$ cat src/rtl/hs_sync_pkg.sv
// Shared types and constants for the 4-phase sync sink.
// Build option: HS4_SINK_SYNC3_EN selects a 3-flop request synchroniser (2 flops otherwise).
package hs_sync_pkg;

  typedef enum logic {HS_IDLE, HS_ACKED} hs_state_e;

`ifdef HS4_SINK_SYNC3_EN
  localparam int SYNC_STAGES = 3;
`else
  localparam int SYNC_STAGES = 2;
`endif

endpackage

$ cat src/rtl/sync_ff.sv
// Multi-flop synchroniser for a single asynchronous bit; clears to 0 on reset.
module sync_ff #(
  parameter int STAGES = 2
) (
  input  logic clk_i,
  input  logic rst_i,
  input  logic d_i,
  output logic q_o
);

  logic [STAGES-1:0] r_chain;

  // Shift the async input through the flop chain.
  always_ff @(posedge clk_i or posedge rst_i) begin
    if (rst_i) r_chain <= '0;
    else       r_chain <= {r_chain[STAGES-2:0], d_i};
  end

  assign q_o = r_chain[STAGES-1];

endmodule

$ cat src/rtl/hs4_sync_sink.sv
// Clocked sink for one branch of a 4-phase bundled-data fork.
// Synchronises req_i, captures data_i into a FIFO, returns a 4-phase ack,
// and presents words on a valid/ready interface.
// Build option: HS4_SINK_SYNC3_EN (via hs_sync_pkg) lengthens the synchroniser to 3 flops.
module hs4_sync_sink
  import hs_sync_pkg::*;
#(
  parameter int DATA_W = 32,
  parameter int DEPTH  = 4
) (
  input  logic                       clk_i,
  input  logic                       rst_i,
  input  logic                       req_i,
  input  logic [DATA_W-1:0]          data_i,
  output logic                       ack_o,
  output logic                       valid_o,
  input  logic                       ready_i,
  output logic [DATA_W-1:0]          data_o,
  output logic [$clog2(DEPTH+1)-1:0] count_o
);

  localparam int PTR_W = $clog2(DEPTH);
  localparam int CNT_W = $clog2(DEPTH+1);

  logic              w_req_s;
  hs_state_e         r_state;
  hs_state_e         w_state_nxt;
  logic              r_ack;
  logic [PTR_W-1:0]  r_wr_ptr;
  logic [PTR_W-1:0]  r_rd_ptr;
  logic [CNT_W-1:0]  r_count;
  logic [DATA_W-1:0] r_mem [DEPTH];
  logic              w_full;
  logic              w_push;
  logic              w_pop;

  sync_ff #(.STAGES(SYNC_STAGES)) u_req_sync (
    .clk_i (clk_i),
    .rst_i (rst_i),
    .d_i   (req_i),
    .q_o   (w_req_s)
  );

  // Full is taken from the registered count, so a same-cycle pop never frees a slot for a push.
  assign w_full  = (r_count == CNT_W'(DEPTH));
  assign valid_o = (r_count != '0);
  assign w_pop   = valid_o & ready_i;
  assign w_push  = (r_state == HS_IDLE) & w_req_s & ~w_full;

  // Handshake next state: capture once per request, release ack when req_s drops.
  always_comb begin
    w_state_nxt = r_state;
    case (r_state)
      HS_IDLE:  if (w_push)   w_state_nxt = HS_ACKED;
      HS_ACKED: if (!w_req_s) w_state_nxt = HS_IDLE;
      default:                w_state_nxt = HS_IDLE;
    endcase
  end

  // State and ack registers; ack comes straight from a flop to keep it glitch-free upstream.
  always_ff @(posedge clk_i or posedge rst_i) begin
    if (rst_i) begin
      r_state <= HS_IDLE;
      r_ack   <= 1'b0;
    end else begin
      r_state <= w_state_nxt;
      r_ack   <= (w_state_nxt == HS_ACKED);
    end
  end

  // FIFO pointers and occupancy.
  always_ff @(posedge clk_i or posedge rst_i) begin
    if (rst_i) begin
      r_wr_ptr <= '0;
      r_rd_ptr <= '0;
      r_count  <= '0;
    end else begin
      if (w_push) r_wr_ptr <= r_wr_ptr + PTR_W'(1);
      if (w_pop)  r_rd_ptr <= r_rd_ptr + PTR_W'(1);
      case ({w_push, w_pop})
        2'b10:   r_count <= r_count + CNT_W'(1);
        2'b01:   r_count <= r_count - CNT_W'(1);
        default: r_count <= r_count;
      endcase
    end
  end

  // Storage array; data_i is stable on the capture edge by the bundled-data contract.
  always_ff @(posedge clk_i) begin
    if (w_push) r_mem[r_wr_ptr] <= data_i;
  end

  assign ack_o   = r_ack;
  assign data_o  = r_mem[r_rd_ptr];
  assign count_o = r_count;

endmodule

$ cat config.mk
export PLATFORM = ihp-sg13g2
export DESIGN_NAME = hs4_sync_sink
export DESIGN_NICKNAME = d
export VERILOG_FILES = /design/src/rtl/hs_sync_pkg.sv /design/src/rtl/sync_ff.sv /design/src/rtl/hs4_sync_sink.sv
export SDC_FILE = /design/constraint.sdc
export NUM_CORES = 1
export LEC_CHECK = 0
export ABC_AREA = 1
export BUFFER_PORTS_ARGS = -buffer_cell sg13g2_buf_2
export CAP_MARGIN = 20
export CORE_ASPECT_RATIO = 1.1
export CORE_MARGIN = 20
export CORE_UTILIZATION = 63
export CTS_CLUSTER_SIZE = 6
export DETAILED_ROUTE_END_ITERATION = 8
export GPL_ROUTABILITY_DRIVEN = 0
export MAX_ROUTING_LAYER = Metal4
export PLACE_DENSITY_LB_ADDON = 0.05
export SYNTH_ARGS = -nofsm -noshare
export SYNTH_HDL_FRONTEND = slang
export SYNTH_SLANG_ARGS = --single-unit
export TNS_END_PERCENT = 50
$ cat constraint.sdc
create_clock -name clk_i -period 1.4 [get_ports clk_i]
set_input_delay 0.07 -clock clk_i [delete_from_list [all_inputs] [get_ports clk_i]]
set_output_delay 0.07 -clock clk_i [all_outputs]
set_load 0.03 [all_outputs]
$ cat ihp-sg13g2_excerpts/config.mk
# Excerpt of ihp-sg13g2/config.mk
# The design's config.mk overrides what is set with ?=.
export DONT_USE_CELLS += \
sg13g2_lgcp_1 \
sg13g2_sighold \
sg13g2_slgcp_1 \
sg13g2_dfrbp_2
export CORE_MARGIN ?= 17.5
export PLACE_DENSITY ?= 0.65
export MIN_ROUTING_LAYER    ?= Metal2
export MAX_ROUTING_LAYER    ?= Metal5
$ cat ihp-sg13g2_excerpts/tech.lef
# Excerpt of ihp-sg13g2/lef/sg13g2_tech.lef
LAYER Metal2
  TYPE ROUTING ;
  DIRECTION VERTICAL ;
  PITCH 0.48 ;
  WIDTH 0.20 ;
END Metal2
LAYER Metal3
  TYPE ROUTING ;
  DIRECTION HORIZONTAL ;
  PITCH 0.42 ;
  WIDTH 0.20 ;
END Metal3
LAYER Metal4
  TYPE ROUTING ;
  DIRECTION VERTICAL ;
  PITCH 0.48 ;
  WIDTH 0.20 ;
END Metal4
LAYER Metal5
  TYPE ROUTING ;
  DIRECTION HORIZONTAL ;
  PITCH 0.42 ;
  WIDTH 0.20 ;
END Metal5
# Excerpt of ihp-sg13g2/lef/sg13g2_stdcell.lef
SITE CoreSite
  CLASS CORE ;
  SIZE 0.48 BY 3.78 ;
END CoreSite
$ cat ihp-sg13g2_excerpts/setRC.tcl
# Excerpt of ihp-sg13g2/setRC.tcl
# Resistance in kohm and capacitance in pF, per um of wire. Final timing uses extracted values instead.
set_layer_rc -layer Metal2 -resistance 2.53519E-03 -capacitance 1.69121E-04
set_layer_rc -layer Metal3 -resistance 1.54329E-03 -capacitance 1.82832E-04
set_layer_rc -layer Metal4 -resistance 6.31424E-04 -capacitance 1.66454E-04
set_layer_rc -layer Metal5 -resistance 6.84051E-04 -capacitance 8.57431E-05
set_wire_rc -signal -resistance 2.07259E-03 -capacitance 1.73072E-04
set_wire_rc -clock -resistance 2.48603E-03 -capacitance 1.44812E-04
$ cat ihp-sg13g2_excerpts/cells.lib
/* An excerpt, not the whole library; the values are those that the flow read. It holds, for a
   selection of cell families, the type with the most instances after synthesis of run 1. It also
   covers part of the worst setup path after synthesis of run 1. Delay tables are given for some
   arcs of that path, cut to the rows and columns near its slews and loads. The other tables are
   samples, cut to their first index points. Everything else is left out. */
/* ihp-sg13g2/lib/sg13g2_stdcell_typ_1p20V_25C.lib */
library (sg13g2_stdcell_typ_1p20V_25C) {
  delay_model : table_lookup;
  capacitive_load_unit (1,pf);
  leakage_power_unit : "1pW";
  time_unit : "1ns";
  voltage_unit : "1V";
  nom_temperature : 25;
  nom_voltage : 1.2;
  operating_conditions (sg13g2_stdcell_typ_1p20V_25C) {
    process : 1;
    temperature : 25;
    voltage : 1.2;
  }
  power_lut_template (POWER_7x7ds1) {
    variable_1 : input_transition_time;
    variable_2 : total_output_net_capacitance;
  }
  lu_table_template (TIMING_DELAY_7x7ds1) {
    variable_1 : input_net_transition;
    variable_2 : total_output_net_capacitance;
  }
  power_lut_template (passive_POWER_7x1ds1) {
    variable_1 : input_transition_time;
  }
  cell (sg13g2_dfrbpq_1) {
    area : 48.9888;
    cell_leakage_power : 510.516;
    pin (Q) {
      direction : "output";
      function : "IQ";
      timing () {
        related_pin : "CLK";
        timing_sense : non_unate;
        timing_type : rising_edge;
        cell_fall (TIMING_DELAY_7x7ds1) {
          index_1 ("0.0186, 0.0966");
          index_2 ("0.039, 0.0648");
          values ( \
            "0.243731, 0.300859", \
            "0.281603, 0.338701" \
          );
        }
      }
    }
    pin (CLK) {
      direction : "input";
      capacitance : 0.00276968;
      internal_power () {
        rise_power (passive_POWER_7x1ds1) {
          index_1 ("0.0186, 0.0966");
          values ( \
            "0.0110468, 0.0106605" \
          );
        }
      }
    }
    pin (D) {
      direction : "input";
      capacitance : 0.00141962;
    }
    pin (RESET_B) {
      direction : "input";
      capacitance : 0.00508666;
    }
    ff (IQ,IQN) {
      clear : "RESET_B'";
      clocked_on : "CLK";
      next_state : "D";
    }
  }
  cell (sg13g2_nand2_1) {
    area : 7.2576;
    cell_leakage_power : 81.2456;
    pin (Y) {
      direction : "output";
      function : "!(A*B)";
      timing () {
        related_pin : "A";
        timing_sense : negative_unate;
        timing_type : combinational;
        cell_rise (TIMING_DELAY_7x7ds1) {
          index_1 ("0.0186, 0.0966, 0.174");
          index_2 ("0.001, 0.0234");
          values ( \
            "0.022718, 0.0868603", \
            "0.0437056, 0.129513", \
            "0.0541793, 0.163308" \
          );
        }
        cell_fall (TIMING_DELAY_7x7ds1) {
          index_1 ("0.0186, 0.0966, 0.174");
          index_2 ("0.001, 0.0234, 0.039");
          values ( \
            "0.0301493, 0.124142, 0.187883", \
            "0.0529312, 0.165599, 0.230177", \
            "0.0657727, 0.201198, 0.27019" \
          );
        }
      }
      timing () {
        related_pin : "B";
        timing_sense : negative_unate;
        timing_type : combinational;
        cell_fall (TIMING_DELAY_7x7ds1) {
          index_1 ("0.0186, 0.0966, 0.174");
          index_2 ("0.001, 0.0234, 0.039");
          values ( \
            "0.0350609, 0.128175, 0.191859", \
            "0.0596944, 0.16506, 0.229528", \
            "0.0739712, 0.196359, 0.264002" \
          );
        }
      }
      internal_power () {
        related_pin : "B";
        rise_power (POWER_7x7ds1) {
          index_1 ("0.0186, 0.0966, 0.174");
          index_2 ("0.001, 0.0234, 0.039");
          values ( \
            "0.00191815, 0.00206323, 0.00203896", \
            "0.00176814, 0.00192937, 0.00193448", \
            "0.00188254, 0.00186873, 0.00190522" \
          );
        }
      }
    }
    pin (A) {
      direction : "input";
      capacitance : 0.00288593;
    }
    pin (B) {
      direction : "input";
      capacitance : 0.00297812;
    }
  }
  cell (sg13g2_nand2_2) {
    area : 10.8864;
    pin (Y) {
      direction : "output";
      function : "!(A*B)";
      timing () {
        related_pin : "A";
        timing_sense : negative_unate;
        timing_type : combinational;
        cell_rise (TIMING_DELAY_7x7ds1) {
          index_1 ("0.174, 0.3294");
          index_2 ("0.001, 0.0468");
          values ( \
            "0.0479238, 0.162963", \
            "0.0586559, 0.215349" \
          );
        }
      }
    }
    pin (A) {
      direction : "input";
      capacitance : 0.00559162;
    }
    pin (B) {
      direction : "input";
      capacitance : 0.00571313;
    }
  }
  cell (sg13g2_nor2_2) {
    area : 10.8864;
    pin (Y) {
      direction : "output";
      function : "!(A+B)";
      timing () {
        related_pin : "A";
        timing_sense : negative_unate;
        timing_type : combinational;
        cell_rise (TIMING_DELAY_7x7ds1) {
          index_1 ("0.0186, 0.0966, 0.174");
          index_2 ("0.001, 0.0234");
          values ( \
            "0.0393946, 0.106203", \
            "0.0627281, 0.136898", \
            "0.0745904, 0.16073" \
          );
        }
      }
    }
    pin (A) {
      direction : "input";
      capacitance : 0.00580332;
    }
    pin (B) {
      direction : "input";
      capacitance : 0.00560432;
    }
  }
  cell (sg13g2_o21ai_1) {
    area : 9.072;
    cell_leakage_power : 126.64;
    pin (Y) {
      direction : "output";
      function : "!((A1+A2)*B1)";
    }
    pin (A1) {
      direction : "input";
      capacitance : 0.00337155;
    }
    pin (A2) {
      direction : "input";
      capacitance : 0.0033406;
    }
    pin (B1) {
      direction : "input";
      capacitance : 0.00320963;
    }
  }
}
# Word-level counts from Yosys, hierarchy flattened

Memories as Yosys holds them, arrays and structs flattened.
Cells that the tools add are included.

Add/subtract/negate cells: 4
Eq/ne operators: 3
Mux-type cells: 5
Bitwise logic cells: 5
Reduce and logical (&&, ||, !) cells: 2

Operator list:

| cell                  | number |
|---|---|
| $pmux W3 S2           | 1 |
| $add A2 B1 Y2 const B | 2 |
| $add A3 B1 Y3 const B | 1 |
| $and A1 B1 Y1         | 3 |
| $eq A3 B3 Y1 const B  | 1 |
| $mux W1               | 3 |
| $reduce_bool A3 Y1    | 1 |
| $sub A3 B1 Y3 const B | 1 |
| $eq A2 B1 Y1 const B  | 1 |
| $eq A2 B2 Y1 const B  | 1 |
| $not A1 Y1            | 2 |
| $pmux W1 S2           | 1 |
| $reduce_bool A2 Y1    | 1 |

Bits in registers: 10
Bits in writable memories: 128
Input port bits: 36
Output and inout bits: 37
Logic and storage cells: 25
Memories kept: 1

Memories:

| name  | words | bits a word | read ports | clocked after Yosys merged registers in | wr ports | line                | text |
|---|---|---|---|---|---|---|---|
| r_mem | 4     | 32          | 1          | 0                                       | 1        | hs4_sync_sink.sv:32 | `logic [DATA_W-1:0] r_mem [DEPTH];` |

# Logic depth before layout (Yosys ltp)

Gate-level depths: netlist of run 1.

Word-level depth: 5
Depth in mapped cells: 8
Gate-level depth less buffers: 7

# Modules after synthesis

Synthesis of run 1 repeated with hierarchy kept, for this count alone.

Cells, all modules: 680
Area total of the unflattened synthesis: 11776.1 sq um

Modules (own cells, without submodules):

| module        | times used | cells an instance | area each (sq um) | sequential area each (sq um) |
|---|---|---|---|---|
| hs4_sync_sink | 1          | 677               | 11670.8           | 6662.5 |
| sync_ff       | 1          | 3                 | 105.2             | 98.0 |

# Least setup slack after synthesis of run 1

OpenSTA, ideal clock, no wires.

Path type: register -> register
Start point: register r_count[0] (netlist: count_o[0])
End point: register r_count[0] (netlist: count_o[0])
Setup time: 0.119 ns
Arrival time: 0.923 ns
Data required time: 1.281 ns
Path slack: 0.358 ns
Cell stages (with the launch flop): 8
Buffers on the path: 0
Clock period less this slack: 1.042 ns
Cells stage by stage: dfrbpq_1 -> nor2_2 -> nand2_1 -> nand2_2 -> nand2_1 -> nand2_1 -> nand2_1 -> nand2_1

Elaborated cells between the ends (all ways): 11
Those cells by class: add/sub (2); eq/ne (3); mux (1); bitwise (3); reduce/logical (2)

RTL lines:

| item                                              | line                | text |
|---|---|---|
| from (decl)                                       | hs4_sync_sink.sv:31 | `logic [CNT_W-1:0] r_count;` |
| from (signal assigned)                            | hs4_sync_sink.sv:81 | `2'b10: r_count <= r_count + CNT_W'(1);` |
| from (signal assigned)                            | hs4_sync_sink.sv:82 | `2'b01: r_count <= r_count - CNT_W'(1);` |
| from (signal assigned)                            | hs4_sync_sink.sv:83 | `default: r_count <= r_count;` |
| $reduce_bool A3 Y1 *                              | hs4_sync_sink.sv:46 | `assign valid_o = (r_count != '0);` |
| named net valid_o                                 | hs4_sync_sink.sv:16 | `output logic valid_o,` |
| $and A1 B1 Y1 *                                   | hs4_sync_sink.sv:47 | `assign w_pop = valid_o & ready_i;` |
| $eq A2 B1 Y1 or $eq A2 B2 Y1 (tied branches)      | hs4_sync_sink.sv:80 | `case ({w_push, w_pop})` |
| $pmux W3 S2 or $reduce_bool A2 Y1 (tied branches) | n/a                 |  |

Mark *: on every way through the listed nets, which the timed path passes. The rest lies on a longest branch.
A chain may end at the register's enable or synchronous reset.

# Worst setup path after layout of run 1

Start point: register r_rd_ptr[0]
End point: output data_o[2]

Word-level cells in the longest chain between the ends: 1

Ends and longest elaborated chain:

| item                   | line                | text |
|---|---|---|
| from (decl)            | hs4_sync_sink.sv:30 | `logic [PTR_W-1:0] r_rd_ptr;` |
| from (signal assigned) | hs4_sync_sink.sv:79 | `if (w_pop) r_rd_ptr <= r_rd_ptr + PTR_W'(1);` |
| $mem_v2 Z4 W32         | n/a                 |  |
| to (decl)              | hs4_sync_sink.sv:18 | `output logic [DATA_W-1:0] data_o,` |

No other way between the ends.

# Cells and area after synthesis of run 1, for the excerpt's cell types

Cells by type:

| library cell     | number | total area (sq um) |
|---|---|---|
| nand2_1          | 187    | 1357.2 |
| dfrbpq_1         | 138    | 6760.5 |
| o21ai_1          | 129    | 1170.3 |
| nand2_2          | 22     | 239.5 |
| nor2_2           | 2      | 21.8 |
| other types (16) | 210    | 2346.6 |
| total            | 688    | 11895.8 |

# Cell delays on the worst setup path before layout of run 1

OpenSTA, ideal clock, no wires.

Path type: register -> register
Clock arrival at the launching flip-flop: 0.0000 ns

Arc by arc:

| library cell | timing arc | edges        | input slew (ns) | fanout | load (pF) | arc delay (ns) | arrival at the output (ns) |
|---|---|---|---|---|---|---|---|
| dfrbpq_1     | CLK -> Q   | rise -> fall | 0.0000          | 6      | 0.0474    | 0.2533         | 0.2533 |
| nor2_2       | A -> Y     | fall -> rise | 0.1502          | 5      | 0.0176    | 0.1320         | 0.3854 |
| nand2_1      | A -> Y     | rise -> fall | 0.1076          | 2      | 0.0355    | 0.2213         | 0.6066 |
| nand2_2      | A -> Y     | fall -> rise | 0.2111          | 5      | 0.0174    | 0.0953         | 0.7019 |
| nand2_1      | B -> Y     | rise -> fall | 0.0785          | 4      | 0.0114    | 0.1015         | 0.8034 |
| nand2_1      | A -> Y     | fall -> rise | 0.0864          | 1      | 0.0029    | 0.0481         | 0.8515 |
| nand2_1      | A -> Y     | rise -> fall | 0.0381          | 1      | 0.0028    | 0.0440         | 0.8954 |
| nand2_1      | A -> Y     | fall -> rise | 0.0326          | 1      | 0.0014    | 0.0277         | 0.9232 |

Arrival time: 0.9232 ns
Data required time: 1.2815 ns
Path slack: 0.3583 ns

==> flow_metrics.env, run 1 <==
export IMPL_drv_fanout=1
export IMPL_synth_main_ff_cell="dfrbpq_1"
export IMPL_dieArea_mm2=0.0315
export IMPL_drt_initial_drc_count=326
export IMPL_num_nets_final=1038
export IMPL_cts_buffers=49
export IMPL_overflow=0
export IMPL_finalSetupViolCount=0
export IMPL_ant_nets=0
export IMPL_final_cells=1010
export IMPL_min_period_ns=1.30
export IMPL_synth_area_leader_cell="dfrbpq_1"
export IMPL_path_max_fanout=7
export IMPL_hold_class="primary input to flip-flop"
export IMPL_slew_violations=0
export IMPL_required_ns=1.33
export IMPL_seq_area_frac_synth_pct=56.8
export IMPL_fin_crit_sh_pct=93.0
export IMPL_initial_core_util_pct=65.2
export IMPL_antenna_found_initial=0
export IMPL_start_kind="flip-flop"
export IMPL_htreeDepth=5
export IMPL_tns_ns=0
export IMPL_fmax_ghz=0.768
export IMPL_cpMaxStageDelayCell="dfrbpq_2"
export IMPL_yosysUniqueCellTypes=21
export IMPL_io_pins=73
export IMPL_synthesis_area_mm2=0.0119
export IMPL_ys_top_cells_by_area="dfrbpq_1 57%, nand2_1 11%, o21ai_1 9.8%, a21oi_1 5.1%, buf_8 4.2%"
export IMPL_synth_top_area_share_pct=56.8
export IMPL_area_delta_synth_final_pct=28.9
export IMPL_clk_latency_ns=0.37
export IMPL_cap_violations=0
export IMPL_detailed_place_hpwl_mm=16.2
export IMPL_skew_ns=0.00949
export IMPL_cp_num_buf_inv=3
export IMPL_worstSetupPathType="flip-flop to output pin"
export IMPL_cts_tree="done"
export IMPL_status="finished with violations"
export IMPL_die_w_um=171
export IMPL_clkTransAtPathRegs_ns=0.03
export IMPL_powerDensity_mw_per_mm2=1220
export IMPL_n_tap_cell=0
export IMPL_syn_area_per_cell_um2=17.3
export IMPL_dr_pass1_iters=4
export IMPL_synthCells=688
export IMPL_synth_common_cells="187 x nand2_1, 138 x dfrbpq_1, 129 x o21ai_1, 67 x a21oi_1, 43 x inv_1"
export IMPL_grtUsageTotal_pct=13.9
export IMPL_drt_total_wl_mm=22.9
export IMPL_ir_worst_vdd_mv=18.6
export IMPL_crit_chain="buf_1 > buf_2 > a21oi_1 > a22oi_1 > buf_2"
export IMPL_core_area_mm2=0.0183
export IMPL_cts_buffer_depth=3
export IMPL_dieHeight_um=184
export IMPL_antenna_cells=0
export IMPL_crit_family="buffers and inverters"
export IMPL_synth_seq_cells=138
export IMPL_cts_root_buffer_cell="buf_8"
export IMPL_slew_headroom_pct=91.6
export IMPL_vias=5646
export IMPL_violations="max-fanout violations"
export IMPL_grt_pass1_vias=5610
export IMPL_grt_max_degree=17
export IMPL_yosysWarningCount=1
export IMPL_drive_gt1_share_pct=17.6
export IMPL_power_leakage_nw=314
export IMPL_worst_slew_pin_slew_ns=0.211
export IMPL_max_stage_delay_ns=0.24
export IMPL_rows=37
export IMPL_crit_arrival_ns=1.23
export IMPL_drc_errors=0
export IMPL_hold_viol=0
export IMPL_via_per_inst=5.59
export IMPL_grt_pass1_wl_mm=36.4
export IMPL_dp_cells=915
export IMPL_clock_sinks=138
export IMPL_cpMostUsedCell="buf_2"
export IMPL_yosysMostFrequentCell="nand2_1"
export IMPL_wire_per_inst_um=22.7
export IMPL_endpoint_kind="output pin"
export IMPL_port_buffers=72
-- layer usage --
metal	track usage, %	vias up	routed length [um]
Metal4	0.347	0	888
Metal5	-	-	0
Metal2	27.3	2561	12900
Metal3	14.0	166	9200
Metal1	-	2919	-
-- layout by cell type, fill, tap and decap left out --
cell / instances
a21oi_1: 65
a21oi_2: 2
a22oi_1: 32
buf_1: 54
buf_16: 16
buf_2: 90
buf_4: 5
buf_8: 36
dfrbpq_1: 136
dfrbpq_2: 2
dlygate4sd3_1: 35
inv_1: 51
inv_2: 1
inv_4: 2
nand2_1: 187
nand2_2: 22
nand3_1: 3
nand4_1: 5
nor2_1: 2
nor2_2: 2
nor2b_1: 1
nor3_1: 1
o21ai_1: 129
tiehi: 128
xnor2_1: 3
-- final cells by class --
| class | count | area (um^2) |
|---|---|---|
| Multi-Input combinational cell | 454 | 3910 |
| Sequential cell | 138 | 6760 |
| Tie cell | 128 | 929 |
| Clock buffer | 49 | 1500 |
| Inverter | 44 | 252 |
| Clock inverter | 10 | 54.4 |
| Fill cell | 665 | 2920 |
| Timing Repair Buffer | 187 | 1920 |
-- sequential cells by signal, indices dropped and copies added (netlist names) --
signal	count
r_mem	128
r_wr_ptr	2
count_o	3
u_req_sync.r_chain	2
r_rd_ptr	2
ack_o	1
-- report_power, final --
group | total (W) | internal (W) | switching (W)
registers | 0.00874 | 0.00797 | 0.000770
clock network | 0.00482 | 0.00340 | 0.00142
logic | 0.00515 | 0.00191 | 0.00325
total | 0.0187 | 0.0133 | 0.00543
-- per-stage QoR --
| stage | setup WS, ns | utilization (%) | cell area (um^2) | power, W | hold WS, ns |
|---|---|---|---|---|---|
| 6_report | 0.0986 | 84.0 | 15300 | 0.0187 | 0.173 |
| 5_1_grt | -0.000123 | 84.0 | 15300 | 0.0196 | 0.157 |
| 4_1_cts | 0.00367 | 83.6 | 15300 | 0.0186 | 0.159 |
| 3_5_place_dp | 0.221 | 71.7 | 13100 | 0.0136 | 0.164 |
| 3_3_place_gp | 0.245 | 71.7 | 13100 | 0.0134 | 0.161 |
| 2_1_floorplan | 0.358 | - | 12800 | 0.0121 | 0.102 |
-- path summary, 6_finish.rpt --
| check | start | to | slack [ns] | depth (start not counted) |
|---|---|---|---|---|
| worst max register to register | count_o[0] | r_mem[2][30] | 0.16 | 7 |
| worst min-delay path | req_i | u_req_sync.r_chain[0] | 0.17 | 2 |
| worst max-delay path | r_rd_ptr[0] | data_o[2] | 0.1 | 5 |
| min in group asynchronous | rst_i | u_req_sync.r_chain[0] | 0.38 | 3 |
| worst min register to register | u_req_sync.r_chain[0] | u_req_sync.r_chain[1] | 0.19 | 0 |
| max in group asynchronous | rst_i | r_wr_ptr[1] | 0.78 | 4 |
-- repair_timing --
item	4_1_cts	5_1_grt
gates resized for setup	18	16
cloned	0	0
setup buffers	0	1
setup endpoints to repair	32	25
hold endpoints to repair	135	0
pin swaps	0	2
hold buffers	35	0
-- kinds of logic (layout without fill, tap and decap cells) --
| logic type | Yosys count | after routing | synth area share (%) |
|---|---|---|---|
| AO/OA/AOI/OAI | 228 | 228 | 17.9 |
| XOR/XNOR | 3 | 3 | 0.366 |
| buffers and inverters | 95 | 290 | 10.3 |
| flip-flops | 138 | 138 | 56.8 |
| other | 1 | 128 | 0.0610 |
| AND/OR/NAND/NOR | 223 | 223 | 14.6 |
Note: power is estimated with default switching activity, not from simulation.
==> run 2, diff against run 1 <==
--- a/config.mk
+++ b/config.mk
@@ -18,5 +18,6 @@
 export PLACE_DENSITY_LB_ADDON = 0.05
 export SYNTH_ARGS = -nofsm -noshare
 export SYNTH_HDL_FRONTEND = slang
+export SYNTH_HIERARCHICAL = 1
 export SYNTH_SLANG_ARGS = --single-unit
 export TNS_END_PERCENT = 50
==> run 2 against run 1 <==
  * The flow still finishes with violations (max-fanout violations)
  * Clock skew fell by 0.0040 ns
  * Power fell by 0.43%
  * Worst hold slack got worse by 0.00064 ns
  * Maximum frequency fell by 1.7%
  * Worst setup slack got worse by 0.022 ns
  * Via count rose by 0.69%
  * Sequential share of layout area rose by 0.18 points
  * Global-route usage rose by 0.11 points
  * Synthesized area fell by 1.0%
==> flow_metrics.env, run 2 <==
export IMPL_min_period_ns=1.32
export IMPL_grt_pass1_wl_mm=36.5
export IMPL_via_per_inst=5.66
export IMPL_detailed_place_hpwl_mm=16.0
export IMPL_worst_slew_pin_slew_ns=0.230
export IMPL_drt_initial_drc_count=306
export IMPL_grtUsageTotal_pct=14.0
export IMPL_pwr_share_seq_pct=46.2
export IMPL_p_comb_share_pct=27.7
export IMPL_cpMostUsedCell="buf_1"
export IMPL_port_buffers=72
export IMPL_endpoint_kind="output pin"
export IMPL_fin_util_pct=84.0
export IMPL_power_leakage_nw=309
export IMPL_synth_common_cells="167 x nand2_1, 138 x dfrbpq_1, 97 x a21oi_1, 96 x o21ai_1, 40 x inv_1"
export IMPL_yosysWarningCount=4
export IMPL_pwr_share_clk_pct=26.1
export IMPL_skew_ns=0.00550
export IMPL_slew_headroom_pct=90.8
export IMPL_synth_seq_cells=138
export IMPL_final_cell_mix="167 x nand2_1, 136 x dfrbpq_1, 128 x tiehi"
export IMPL_cts_buffer_depth=3
export IMPL_antenna_found_initial=0
export IMPL_fmax_ghz=0.755
export IMPL_final_common_cell="nand2_1"
export IMPL_drc_errors=0
export IMPL_wire_per_inst_um=23.0
export IMPL_dp_slack_ns=0.166
export IMPL_ys_top_cells_by_area="dfrbpq_1 57%, nand2_1 10%, a21oi_1 7.5%, o21ai_1 7.4%, buf_8 3.4%"
export IMPL_max_stage_delay_ns=0.24
export IMPL_seq_area_frac_synth_pct=57.4
export IMPL_initial_core_util_pct=64.7
export IMPL_required_ns=1.33
export IMPL_core_area_mm2=0.0182
export IMPL_multi_input_area_mm2=0.00384
export IMPL_ant_nets=0
export IMPL_route_metal4_wl_um=764
export IMPL_ir_worst_vdd_mv=18.6
export IMPL_dieHeight_um=183
export IMPL_worstSetupPathType="flip-flop to output pin"
export IMPL_cap_violations=0
export IMPL_tns_ns=0
export IMPL_start_kind="flip-flop"
export IMPL_io_pins=73
export IMPL_dr_pass1_iters=5
export IMPL_antenna_cells=0
export IMPL_status="finished with violations"
export IMPL_cts_tree="done"
export IMPL_die_w_um=170
export IMPL_overflow=0
export IMPL_slew_violations=0
export IMPL_top_register="r_mem"
export IMPL_finalSetupViolCount=0
export IMPL_hold_class="primary input to flip-flop"
export IMPL_reg2reg_slack_ns=0.12
export IMPL_vias=5685
export IMPL_area_delta_synth_final_pct=29.7
export IMPL_metal3_length_mm=9.59
export IMPL_reg2reg_from="count_o[0]"
export IMPL_clk_latency_ns=0.36
export IMPL_synthesis_area_mm2=0.0118
export IMPL_hold_viol=0
export IMPL_clock_sinks=138
export IMPL_power_net_switching_w=0.00545
export IMPL_htreeDepth=5
export IMPL_holdPathEnd="u_req_sync/r_chain[0]"
export IMPL_synthCells=680
export IMPL_largest_reg_flops=128
export IMPL_powerDensity_mw_per_mm2=1220
export IMPL_drive_gt1_share_pct=16.1
export IMPL_synth_main_ff_cell="dfrbpq_1"
export IMPL_clkTransAtPathRegs_ns=0.03
export IMPL_reg2reg_to="r_mem[0][3]"
export IMPL_switching_share_pct=29.3
export IMPL_rr_worst_depth=6
export IMPL_cpMaxStageDelayCell="dfrbpq_2"
export IMPL_grt_max_degree=17
export IMPL_n_tap_cell=0
export IMPL_p_int_w=0.0132
export IMPL_worst_slack_ns=0.0761
export IMPL_grt_setup_unrepaired="true"
export IMPL_path_max_fanout=6
export IMPL_crit_arrival_ns=1.25
export IMPL_yosysUniqueCellTypes=24
export IMPL_fillers=669
export IMPL_yosysMostFrequentCell="nand2_1"
export IMPL_drv_fanout=1
export IMPL_cts_buffers=49
export IMPL_regArea_mm2=0.00676
export IMPL_violations="max-fanout violations"
export IMPL_synth_area_leader_cell="dfrbpq_1"
export IMPL_rows=37
export IMPL_dieArea_mm2=0.0312
export IMPL_synth_top_area_share_pct=57.4
export IMPL_hp_start="req_i"
export IMPL_num_nets_final=1033
export IMPL_grt_pass1_vias=5639
export IMPL_drt_total_wl_mm=23.1
export IMPL_syn_area_per_cell_um2=17.3
export IMPL_crit_chain="buf_1 > buf_1 > a21oi_1 > a22oi_1 > buf_2"
export IMPL_fin_crit_sh_pct=94.6
export IMPL_holdPathStages=2
export IMPL_wl_metal2_mm=12.8
export IMPL_cts_setup_buffers=0
export IMPL_cts_root_buffer_cell="buf_8"
==> run 2: changes by cell type after synthesis, sizes merged, moves of 2 or more <==
cell | previous run | this run
inv | 44 | 42
o21ai | 129 | 96
nor2 | 4 | 37
xnor2 | 3 | 6
nand2 | 209 | 171
nand4 | 5 | 0
a21oi | 67 | 98
==> run 2: critical path: cells and delay by family, from the launching register on <==
kind | cells | cell delay [ns]
flip-flops | 1 | 0.24
AO/OA/AOI/OAI | 2 | 0.20
buffers and inverters | 3 | 0.46
==> run 2: how the worst max path moves through the flow <==
stage	startpoint	end	slack, ns	cells past startpoint
2_1_floorplan	count_o[0]	count_o[0]	0.32	6
3_3_place_gp	count_o[0]	r_mem[0][29]	0.21	6
3_5_place_dp	count_o[0]	r_mem[0][24]	0.17	6
4_1_cts	r_rd_ptr[0]	data_o[31]	0.01	5
5_1_grt	count_o[0]	r_mem[0][24]	-0.004	6
6_report	r_rd_ptr[0]	data_o[20]	0.08	5
==> run 2: repair_timing <==
item,in CTS,in global routing
cloned,0,0
gates resized for setup,8,16
endpoints found under the hold margin,134,0
endpoints found under the setup margin,29,21
hold buffers,35,0
==> run 2: area by class of cell <==
type | instances | share of cell area (%)
clock inverter | 10 | 0.356
sequential | 138 | 44.3
inverter | 42 | 1.59
multi-input combinational | 449 | 25.1
timing repair buffer | 189 | 12.7
clock buffer | 49 | 9.85
tie | 128 | 6.08
==> run 2: power groups by stage <==
| stage | registers [W] | logic, W | clock network, W |
|---|---|---|---|
| floorplan | 0.00838 | 0.00354 | 0 |
| global placement | 0.00853 | 0.00479 | 0 |
| detailed placement | 0.00859 | 0.00492 | 0 |
| CTS | 0.00859 | 0.00508 | 0.00487 |
| global route | 0.00872 | 0.00568 | 0.00508 |
| finish | 0.00860 | 0.00516 | 0.00487 |
==> run 2: cells by family after synthesis <==
group / after synthesis / synth area share, %
and+or+nand+nor: 216 / 13.7
AOI/OAI and AO/OA: 226 / 17.9
muxes: 1 / 0.154
xor gates and xnor gates: 6 / 0.740
buffers and inverters: 92 / 9.97
other: 1 / 0.0616
DFF: 138 / 57.4
==> run 2: metal layers <==
metal / share of wire, % / global-route usage, % / vias up
Metal5: 0 / - / -
Metal4: 3.3 / 0.219 / 0
Metal3: 41 / 14.8 / 158
Metal2: 55 / 26.8 / 2638
Metal1: - / - / 2889
==> run 2: through the flow <==
stage	std cells	hold slack (ns)	instance area (um^2)	power (W)
after floorplan	807	0.102	12700	0.0119
after global placement	911	0.161	13100	0.0133
after detailed placement	911	0.161	13100	0.0135
after CTS	1005	0.149	15200	0.0185
after global routing	1005	0.155	15300	0.0195
final	1005	0.172	15300	0.0186
==> run 3, diff against run 2 <==
--- a/config.mk
+++ b/config.mk
@@ -15,7 +15,7 @@
 export DETAILED_ROUTE_END_ITERATION = 8
 export GPL_ROUTABILITY_DRIVEN = 0
 export MAX_ROUTING_LAYER = Metal4
-export PLACE_DENSITY_LB_ADDON = 0.05
+export PLACE_DENSITY = 0.95
 export SYNTH_ARGS = -nofsm -noshare
 export SYNTH_HDL_FRONTEND = slang
 export SYNTH_HIERARCHICAL = 1
==> run 3 against run 2 <==
  * The flow still finishes with violations (max-fanout violations)
  * Clock power increased by 2%
  * Sequential share of layout area is 0.49 points lower
  * Die area stayed put
  * Largest cell class unchanged
==> flow_metrics.env, run 3 (synthesis gave the netlist of run 2 again) <==
export IMPL_holdWs_ns=0.180
export IMPL_clkTransAtPathRegs_ns=0.03
export IMPL_reg2reg_from="count_o[0]"
export IMPL_worst_slew_pin_slew_ns=0.260
export IMPL_cts_buffer_depth=3
export IMPL_powerDensity_mw_per_mm2=1270
export IMPL_grt_max_degree=17
export IMPL_die_w_um=170
export IMPL_endpoint_kind="output pin"
export IMPL_violations="max-fanout violations"
export IMPL_rows=37
export IMPL_ir_worst_vdd_mv=21.0
export IMPL_n_tap_cell=0
export IMPL_cpMostUsedCell="buf_2"
export IMPL_hp_start="req_i"
export IMPL_grt_pass1_vias=6328
export IMPL_cpMaxStageDelayCell="dfrbpq_2"
export IMPL_initial_core_util_pct=64.7
export IMPL_dieHeight_um=183
export IMPL_dr_pass1_iters=5
export IMPL_top_register="r_mem"
export IMPL_power_leakage_nw=329
export IMPL_antenna_cells=0
export IMPL_worstSetupPathType="flip-flop to output pin"
export IMPL_worst_slack_ns=0.0435
export IMPL_drt_total_wl_mm=32.2
export IMPL_dp_slack_ns=0.181
export IMPL_cp_num_buf_inv=3
export IMPL_required_ns=1.33
export IMPL_cts_tree="done"
export IMPL_cts_buffers=49
export IMPL_drv_fanout=1
export IMPL_start_kind="flip-flop"
export IMPL_grtUsageTotal_pct=18.4
export IMPL_overflow=0
export IMPL_area_delta_synth_final_pct=31.2
export IMPL_htreeDepth=5
export IMPL_skew_ns=0.0173
export IMPL_final_common_cell="nand2_1"
export IMPL_wire_per_inst_um=31.9
export IMPL_crit_arrival_ns=1.29
export IMPL_slew_violations=0
export IMPL_hold_viol=0
export IMPL_hold_class="primary input to flip-flop"
export IMPL_tns_ns=0
export IMPL_via_per_inst=6.53
export IMPL_crit_chain="buf_8 > buf_2 > a21oi_1 > a22oi_1 > buf_2"
export IMPL_drt_initial_drc_count=696
export IMPL_dieArea_mm2=0.0312
export IMPL_path_max_fanout=8
export IMPL_final_cells=1011
export IMPL_cts_root_buffer_cell="buf_8"
export IMPL_detailed_place_hpwl_mm=16.5
export IMPL_clock_sinks=138
export IMPL_cap_violations=0
export IMPL_vias=6604
export IMPL_io_pins=73
export IMPL_ant_nets=0
export IMPL_drc_errors=0
export IMPL_crit_family="buffers and inverters"
export IMPL_max_stage_delay_ns=0.25
export IMPL_clk_latency_ns=0.38
export IMPL_dp_cells=910
export IMPL_core_area_mm2=0.0182
export IMPL_finalSetupViolCount=0
export IMPL_slew_headroom_pct=89.6
export IMPL_fin_crit_sh_pct=96.9
export IMPL_num_nets_final=1039
export IMPL_largest_reg_flops=128
export IMPL_status="finished with violations"
export IMPL_grt_pass1_wl_mm=46.5
export IMPL_antenna_found_initial=0
export IMPL_drive_gt1_share_pct=17.8
export IMPL_min_period_ns=1.36
export IMPL_fmax_ghz=0.737
export IMPL_fillers=530
export IMPL_port_buffers=72
export IMPL_critPathLaunch="r_rd_ptr[0]"
export IMPL_finalPower_w=0.0196
export IMPL_final_cell_mix="166 x nand2_1, 136 x dfrbpq_1, 128 x tiehi"
-- run 3: cell types whose count changed in the layout (fill, tap and decap cells not counted) --
| cell | before | now |
|---|---|---|
| nand2_1 | 167 | 166 |
| buf_4 | 4 | 10 |
| a21oi_2 | 1 | 2 |
| nand2_2 | 4 | 5 |
| buf_8 | 37 | 41 |
| buf_2 | 90 | 96 |
| a21oi_1 | 97 | 96 |
| buf_1 | 56 | 46 |
-- run 3: cell type report --
class	count	area (um^2)	share of cell area, %
Tie cell	128	929	6.01
Sequential cell	138	6760	43.8
Inverter	42	243	1.57
Clock inverter	10	54.4	0.352
Multi-Input combinational cell	449	3840	24.9
Timing Repair Buffer	195	2110	13.7
Clock buffer	49	1500	9.74
-- run 3: routing by layer --
layer	GRT usage [%]	wire length (um)
Metal3	17.5	12200
Metal4	3.02	4770
Metal5	-	0
Metal2	35.0	15300
-- run 3: worst paths after layout --
path | to | slack, ns | cells after the start
worst max-delay path | data_o[15] | 0.04 | 5
min in group asynchronous | u_req_sync/r_chain[0] | 0.29 | 3
worst max register to register | r_mem[1][26] | 0.05 | 8
max in group asynchronous | count_o[2] | 0.85 | 3
worst min register to register | u_req_sync/r_chain[1] | 0.20 | 0
worst min-delay path | u_req_sync/r_chain[0] | 0.18 | 2
-- run 3: repair_timing --
item                                    CTS  global route
hold endpoints to repair                130             0
hold buffers                             35             0
pin swaps                                 0             3
setup buffers                             0             7
endpoints found under the setup margin   29            56
gates resized for setup                  13            33
-- run 3: per-stage QoR --
step / util [%] / area [um^2]
finish: 84.9 / 15400
global route: 84.9 / 15400
CTS: 83.9 / 15300
detailed placement: 72.0 / 13100
global placement: 72.0 / 13100
floorplan: - / 12700
-- run 3: report_power, final --
group	switching, W	internal, W
clock	0.00157	0.00341
combinational	0.00383	0.00203
sequential	0.000867	0.00788
total	0.00627	0.0133
